===== src/rtl/fir_seq_pkg.sv =====
// Shared types and default constants for the FIR tap-queue sequencer.
package fir_seq_pkg;

    typedef enum logic [1:0] {
        FILL  = 2'd0,
        IDLE  = 2'd1,
        RUN   = 2'd2,
        FLUSH = 2'd3
    } seq_state_t;

    localparam int DEF_ADDR_W = 10;
    localparam int DEF_TAPS   = 1021;
    localparam int DEF_DECIM  = 2;
    localparam int DEF_RD_LAT = 1;

    // Saturating 8-bit increment used by the overrun statistics counter.
    function automatic logic [7:0] sat_inc8(input logic [7:0] v);
        return (v == 8'hFF) ? v : v + 8'd1;
    endfunction

endpackage


===== src/rtl/fir_seq_ptr.sv =====
// Write-side bookkeeping for the tap queue: decimation phase, write pointer,
// fill counter, primed flag and the oldest-retained-sample address.
module fir_seq_ptr
    import fir_seq_pkg::*;
#(
    parameter int ADDR_W = DEF_ADDR_W,
    parameter int TAPS   = DEF_TAPS,
    parameter int DECIM  = DEF_DECIM
) (
    input  logic              clk,
    input  logic              rst_n,
    input  logic              smpl_vld,
    output logic              we,
    output logic [ADDR_W-1:0] wr_ptr,
    output logic [ADDR_W-1:0] old_ptr,
    output logic              primed,
    output logic              fill_done
);

    localparam int                PH_W      = (DECIM > 1) ? $clog2(DECIM) : 1;
    localparam logic [PH_W-1:0]   PH_ZERO   = {PH_W{1'b0}};
    localparam logic [PH_W-1:0]   PH_ONE    = PH_W'(1);
    localparam logic [PH_W-1:0]   PH_LAST   = PH_W'(DECIM - 1);
    localparam logic [ADDR_W-1:0] ONE_A     = ADDR_W'(1);
    localparam logic [ADDR_W-1:0] TAPS_A    = ADDR_W'(TAPS);
    localparam logic [ADDR_W-1:0] LAST_FILL = ADDR_W'(TAPS - 1);

    logic [PH_W-1:0]   phase_q, phase_d;
    logic [ADDR_W-1:0] wr_ptr_q, wr_ptr_d;
    logic [ADDR_W-1:0] fill_cnt_q, fill_cnt_d;
    logic              primed_q, primed_d;
    logic              we_s;
    logic              fill_done_s;

    // Accept decision, pointer advance, fill counting and primed detection.
    always_comb begin
        phase_d    = phase_q;
        wr_ptr_d   = wr_ptr_q;
        fill_cnt_d = fill_cnt_q;
        we_s       = smpl_vld & (phase_q == PH_ZERO);
        // Phase zero is the accept slot; it is where reset leaves us.
        if (smpl_vld) begin
            if (phase_q == PH_LAST) begin
                phase_d = PH_ZERO;
            end else begin
                phase_d = phase_q + PH_ONE;
            end
        end else begin
            phase_d = phase_q;
        end
        if (we_s) begin
            wr_ptr_d = wr_ptr_q + ONE_A;
        end else begin
            wr_ptr_d = wr_ptr_q;
        end
        // Fill counting stops once primed; primed is sticky until reset.
        fill_done_s = we_s & ~primed_q & (fill_cnt_q == LAST_FILL);
        if (we_s && !primed_q) begin
            fill_cnt_d = fill_cnt_q + ONE_A;
        end else begin
            fill_cnt_d = fill_cnt_q;
        end
        primed_d = primed_q | fill_done_s;
    end

    // Write-side state registers with synchronous active-low reset.
    always_ff @(posedge clk) begin
        if (!rst_n) begin
            phase_q    <= PH_ZERO;
            wr_ptr_q   <= {ADDR_W{1'b0}};
            fill_cnt_q <= {ADDR_W{1'b0}};
            primed_q   <= 1'b0;
        end else begin
            phase_q    <= phase_d;
            wr_ptr_q   <= wr_ptr_d;
            fill_cnt_q <= fill_cnt_d;
            primed_q   <= primed_d;
        end
    end

    assign we        = we_s;
    assign wr_ptr    = wr_ptr_q;
    // Oldest retained sample, as seen after the write in this cycle lands.
    assign old_ptr   = wr_ptr_q + ONE_A - TAPS_A;
    assign primed    = primed_q;
    assign fill_done = fill_done_s;

endmodule


===== src/rtl/fir_seq_ctrl.sv =====
// FIR tap-queue sequencer: per accepted sample, runs one TAPS-long read/MAC pass
// over the circular queue and the coefficient ROM, then strobes out_vld.
// Optional overrun statistics counter (ovr_cnt) is built when FIR_SEQ_STATS_EN is defined.
module fir_seq_ctrl
    import fir_seq_pkg::*;
#(
    parameter int ADDR_W = DEF_ADDR_W,
    parameter int TAPS   = DEF_TAPS,
    parameter int DECIM  = DEF_DECIM,
    parameter int RD_LAT = DEF_RD_LAT
) (
    input  logic              clk,
    input  logic              rst_n,
    input  logic              smpl_vld,
    output logic              we,
    output logic [ADDR_W-1:0] waddr,
    output logic [ADDR_W-1:0] raddr,
    output logic [ADDR_W-1:0] coeff_addr,
    output logic              acc_clr,
    output logic              acc_en,
    output logic              out_vld,
    output logic              busy,
    output logic              primed,
`ifdef FIR_SEQ_STATS_EN
    output logic              overrun,
    output logic [7:0]        ovr_cnt
`else
    output logic              overrun
`endif
);

    localparam int                FL_W     = (RD_LAT > 1) ? $clog2(RD_LAT) : 1;
    localparam logic [FL_W-1:0]   FL_ZERO  = {FL_W{1'b0}};
    localparam logic [FL_W-1:0]   FL_ONE   = FL_W'(1);
    localparam logic [FL_W-1:0]   FL_LAST  = FL_W'(RD_LAT - 1);
    localparam logic [ADDR_W-1:0] ZERO_A   = {ADDR_W{1'b0}};
    localparam logic [ADDR_W-1:0] ONE_A    = ADDR_W'(1);
    localparam logic [ADDR_W-1:0] LAST_TAP = ADDR_W'(TAPS - 1);

    logic              we_s;
    logic [ADDR_W-1:0] wr_ptr_s;
    logic [ADDR_W-1:0] old_ptr_s;
    logic              primed_s;
    logic              fill_done_s;
    logic              start_s;
    logic              ovr_wr_s;

    seq_state_t        state_q, state_d;
    logic [ADDR_W-1:0] tap_q, tap_d;
    logic [ADDR_W-1:0] raddr_q, raddr_d;
    logic [ADDR_W-1:0] old_q, old_d;
    logic [FL_W-1:0]   flush_q, flush_d;
    logic [RD_LAT-1:0] lat_q, lat_d;
    logic              acc_clr_q, acc_clr_d;
    logic              out_vld_q, out_vld_d;
    logic              busy_q, busy_d;
    logic              overrun_q, overrun_d;
`ifdef FIR_SEQ_STATS_EN
    logic [7:0]        ovr_cnt_q, ovr_cnt_d;
`endif

    fir_seq_ptr #(
        .ADDR_W (ADDR_W),
        .TAPS   (TAPS),
        .DECIM  (DECIM)
    ) u_ptr (
        .clk       (clk),
        .rst_n     (rst_n),
        .smpl_vld  (smpl_vld),
        .we        (we_s),
        .wr_ptr    (wr_ptr_s),
        .old_ptr   (old_ptr_s),
        .primed    (primed_s),
        .fill_done (fill_done_s)
    );

    // Pass sequencing: next state, tap/read addresses, flush timing and strobes.
    always_comb begin
        state_d   = state_q;
        tap_d     = tap_q;
        raddr_d   = raddr_q;
        old_d     = old_q;
        flush_d   = flush_q;
        acc_clr_d = 1'b0;
        out_vld_d = 1'b0;
        start_s   = 1'b0;
        // A write during RUN/FLUSH is stored but never restarts or queues a pass.
        ovr_wr_s  = we_s & ((state_q == RUN) | (state_q == FLUSH));
        case (state_q)
            FILL: begin
                if (fill_done_s) begin
                    start_s = 1'b1;
                end else begin
                    start_s = 1'b0;
                end
            end
            IDLE: begin
                if (we_s) begin
                    start_s = 1'b1;
                end else begin
                    start_s = 1'b0;
                end
            end
            RUN: begin
                if (tap_q == LAST_TAP) begin
                    state_d = FLUSH;
                    tap_d   = ZERO_A;
                    raddr_d = old_q;
                    flush_d = FL_ZERO;
                end else begin
                    tap_d   = tap_q + ONE_A;
                    raddr_d = raddr_q + ONE_A;
                end
            end
            FLUSH: begin
                if (flush_q == FL_LAST) begin
                    state_d   = IDLE;
                    out_vld_d = 1'b1;
                end else begin
                    flush_d = flush_q + FL_ONE;
                end
            end
            default: begin
                state_d = FILL;
            end
        endcase
        if (start_s) begin
            state_d   = RUN;
            tap_d     = ZERO_A;
            raddr_d   = old_ptr_s;
            old_d     = old_ptr_s;
            acc_clr_d = 1'b1;
        end else begin
            acc_clr_d = 1'b0;
        end
        // acc_en is the RUN window delayed by the RAM/ROM read latency.
        lat_d    = {RD_LAT{1'b0}};
        lat_d[0] = (state_q == RUN);
        for (int i = 1; i < RD_LAT; i++) begin
            lat_d[i] = lat_q[i-1];
        end
        busy_d    = (state_d == RUN) | (state_d == FLUSH) | out_vld_d;
        overrun_d = overrun_q | ovr_wr_s;
`ifdef FIR_SEQ_STATS_EN
        if (ovr_wr_s) begin
            ovr_cnt_d = sat_inc8(ovr_cnt_q);
        end else begin
            ovr_cnt_d = ovr_cnt_q;
        end
`endif
    end

    // Sequencer registers with synchronous active-low reset.
    always_ff @(posedge clk) begin
        if (!rst_n) begin
            state_q   <= FILL;
            tap_q     <= {ADDR_W{1'b0}};
            raddr_q   <= {ADDR_W{1'b0}};
            old_q     <= {ADDR_W{1'b0}};
            flush_q   <= {FL_W{1'b0}};
            lat_q     <= {RD_LAT{1'b0}};
            acc_clr_q <= 1'b0;
            out_vld_q <= 1'b0;
            busy_q    <= 1'b0;
            overrun_q <= 1'b0;
`ifdef FIR_SEQ_STATS_EN
            ovr_cnt_q <= 8'h00;
`endif
        end else begin
            state_q   <= state_d;
            tap_q     <= tap_d;
            raddr_q   <= raddr_d;
            old_q     <= old_d;
            flush_q   <= flush_d;
            lat_q     <= lat_d;
            acc_clr_q <= acc_clr_d;
            out_vld_q <= out_vld_d;
            busy_q    <= busy_d;
            overrun_q <= overrun_d;
`ifdef FIR_SEQ_STATS_EN
            ovr_cnt_q <= ovr_cnt_d;
`endif
        end
    end

    assign we         = we_s;
    assign waddr      = wr_ptr_s;
    assign raddr      = raddr_q;
    assign coeff_addr = tap_q;
    assign acc_clr    = acc_clr_q;
    assign acc_en     = lat_q[RD_LAT-1];
    assign out_vld    = out_vld_q;
    assign busy       = busy_q;
    assign primed     = primed_s;
    assign overrun    = overrun_q;
`ifdef FIR_SEQ_STATS_EN
    assign ovr_cnt    = ovr_cnt_q;
`endif

endmodule


===== config.mk =====
export PLATFORM = asap7
export DESIGN_NAME = fir_seq_ctrl
export DESIGN_NICKNAME = d
export VERILOG_FILES = /design/src/rtl/fir_seq_pkg.sv /design/src/rtl/fir_seq_ptr.sv /design/src/rtl/fir_seq_ctrl.sv
export SDC_FILE = /design/constraint.sdc
export NUM_CORES = 1
export LEC_CHECK = 0
export BUFFER_PORTS_ARGS = -buffer_cell BUFx4_ASAP7_75t_R
export CORE_UTILIZATION = 52
export CORNER = TC
export CTS_CLUSTER_DIAMETER = 20
export DETAILED_ROUTE_END_ITERATION = 8
export PLACE_DENSITY = 0.87
export SLEW_MARGIN = 40
export SYNTH_ARGS = -nofsm -noshare
export SYNTH_HDL_FRONTEND = slang
export SYNTH_SLANG_ARGS = --single-unit

===== constraint.sdc =====
# times in ps, capacitances in fF
create_clock -name clk -period 270 [get_ports clk]
set_input_delay 54 -clock clk [delete_from_list [all_inputs] [get_ports clk]]
set_output_delay 54 -clock clk [all_outputs]
set_load 1 [all_outputs]

==> qor.txt <==
Worst Max-Slew Pin Slew: 64.99 ps
Kind of end point of the critical path: flip-flop
Synth top area share: 41.10%
Hold Slack: 25.68 ps
Synth Net Count: 335
Grt total ovfl: 0
PwrDens: 9362 mW/mm^2
Most common cell in the netlist: DFFHQNx1
First-pass GRT wire length: 1352 um
Critical Path RT: 330 ps
N_diodes: 0
WP buf/inv: 1
Area growth syn-to-layout: 28.84%
Synth area leaders: DFFHQNx1, AND3x1, NAND2x1, OR3x1, INVx1
Clock power share: 43.4%
Htree depth: 3
Via count: 3183
Fmax: 3523 MHz
Via density: 6.509
P_sw: 111.3 uW
Failing checks: negative setup slack
Tmin final: 283.9 ps
Synth Flop Type: DFFHQNx1
Max cap viols: 0
Pins Over Slew Limit: 0
Yosys cell types: 30
Fin Clk Skew: 5.562 ps
Detailed-placement wirelength estimate: 604.1 um
Endpoints failing setup: 20
Pin count of the biggest net entering global routing: 32
Cell count after synthesis: 332
Placeable Area: 76.98 um^2
Worst-path maximum fanout: 6
Fraction of layout cells with a size suffix above 1: 41.18%
Critical-path cell list: OR4x1, OR5x1, BUFx3, AND3x1, OR3x1, AO32x1
ANT nets after route: 0
Max stage delay cell, worst path: DFFHQNx1
Kind of critical path: flip-flop to flip-flop
Detailed-route wire length per cell: 1.703 um
Sequential-to-total area share from yosys stat: 41.10%
Switching Fraction: 22.04%
Yosys warnings: 1
Final period util: 105.1%
Hold-fix buffers, CTS: 0
GRT Total Usage: 8.547%
Final setup TNS: -110.0 ps
Clk slew on worst S/H paths: 31 ps
Mapped cell area: 41.86 um^2
Internal: 393.6 uW
Avg Cell Area, Syn: 0.1261 um^2
Final net count: 423
Iteration-0 DRC Markers: 50
# fillers: 370
Peak VDD IR: 2937 uV
Placed cell area: 50.46 um^2
Clock buffer depth: 2
Final worst slack: -13.89 ps
TritonCTS clock tree: built
PortBufs: 39
Most frequent cells after synthesis: DFFHQNx1, INVx1, AND3x1
Chip width: 10.97 um
Flop pwr share: 51.8%
Clk sink count: 59
Gate power share: 4.8%
TritonRoute pass-1 iters: 3
Rel. slew slack: 79.69%
Die height: 10.97 um
Crit path DAT: 344 ps
Number of global-route vias before repair: 3042
Worst skew pair latency: 63 ps
IO Count: 40
Final Hold Fails: 0
Outcome: finished, violations left
Rows: 32
Unrepaired setup endpoints after global routing: true
CTS root buf: BUFx2
Synth area leader: DFFHQNx1
Placed cells: 461
Delay-heaviest family, CP: simple AND/OR/NAND/NOR gates
Drt total wl: 833 um
Fin cells: 489
Critical path's largest stage delay: 68 ps
Share of synthesized registers carrying an async set or reset: 0%
Number of buffers created by CTS: 9
Die area: 120.4 um^2
Starting Density: 54.38%
Flop and latch count out of synthesis: 59
Leakage dissipation: 0.06292 uW
Final RePlAce weighted congestion: 0.5437
Worst Setup Start Kind: flip-flop
Hold WC Path Type: input port to flip-flop
Remaining DRCs: 0
Finished layout cell area: 53.93 um^2
## power by group through the flow
stage	sequential (uW)	clock [uW]	combinational [uW]
2_1_floorplan	273	0	15.8
3_3_place_gp	273	0	20.9
3_5_place_dp	273	0	21.4
4_1_cts	261	219	22.3
5_1_grt	262	229	25.2
6_report	261	219	24.3
## flip-flops by register name, indices dropped and copies added (netlist names)
register,cells
coeff_addr,10
overrun,1
state_q,2
old_q,10
u_ptr.wr_ptr,10
out_vld,1
u_ptr.primed,1
u_ptr.phase_q,1
raddr,10
acc_en,1
acc_clr,1
busy,1
u_ptr.fill_cnt_q,10
## per-layer routing
layer / share of wire, % / vias up / GRT usage, % / wire length (um)
M1: - / 1297 / - / -
M2: 37 / 1699 / 18.59 / 309
M3: 50 / 163 / 17.05 / 420
M4: 9.5 / 24 / 3.039 / 79
M5: 2.8 / 0 / 2.949 / 23
M6: 0 / 0 / 0 / 0
M7: 0 / - / 0 / 0
## cell usage in the layout, fill, tap and decap left out, types with 3 or more instances in the layout
cell type,netlist,layout
BUFx2,13,9
AND3x1,28,27
NAND2x1,25,24
OA211x2,11,11
XNOR2x2,12,12
OR2x2,7,7
XOR2x2,3,3
BUFx4,0,38
OR3x1,25,25
OA21x2,7,8
BUFx6f,1,6
AND2x2,17,13
AO21x1,15,15
OR5x1,5,5
NOR2x1,8,8
BUFx4f,0,4
DFFHQNx1,59,59
OR4x1,15,15
BUFx3,4,49
INVx1,49,48
AND4x1,4,4
OAI21x1,12,12
AND2x4,0,4
## path summary, 6_finish.rpt
kind | startpoint | end | slack (ps) | depth (start not counted)
max | coeff_addr[2] | raddr[3] | -14 | 6
min reg2reg | u_ptr.primed | u_ptr.primed | 60 | 1
max reg2reg | coeff_addr[2] | raddr[3] | -14 | 6
min | smpl_vld | u_ptr.phase_q | 26 | 3
## tightest hold or removal path, cell delays in order
cell	delay, ps
BUFx4	21
NOR2x1	9
OA21x2	22
## final cells by class
class	instances	area (um^2)	area share, %
clock buffers	15	1.852	3.433
repair buffers	94	9.156	16.98
well taps	64	1.866	3.460
flip-flops and latches	59	17.20	31.90
multi-input cells	207	21.59	40.04
clock inverters	1	0.07290	0.1352
inverters	49	2.187	4.055
## cell families after synthesis
kind of cell           share of synthesized area (%)
AND/OR/NAND/NOR                                30.06
buffers and inverters                          8.568
flip-flops                                     41.10
AO/OA/AOI/OAI                                  14.11
XOR/XNOR                                       6.165
## metrics by stage
step           setup slack, ps  util [%]  power [uW]
2_1_floorplan           -13.91         -       289.1
5_1_grt                 -20.77     70.06       515.8
3_5_place_dp            -12.09     65.55       294.6
6_report                -13.89     70.06       504.9
3_3_place_gp            -4.817     65.55       294.0
4_1_cts                 -14.37     68.84       502.4
## repair_timing
| item | 4_1_cts | 5_1_grt |
|---|---|---|
| gates cloned | 1 | 1 |
| endpoints found under the setup margin | 26 | 28 |
| gates resized for setup | 3 | 11 |
| setup buffers | 5 | 6 |
| pin swaps | 7 | 17 |
| endpoints found under the hold margin | 0 | 0 |
No activity file was read; power rests on OpenSTA's default activity.
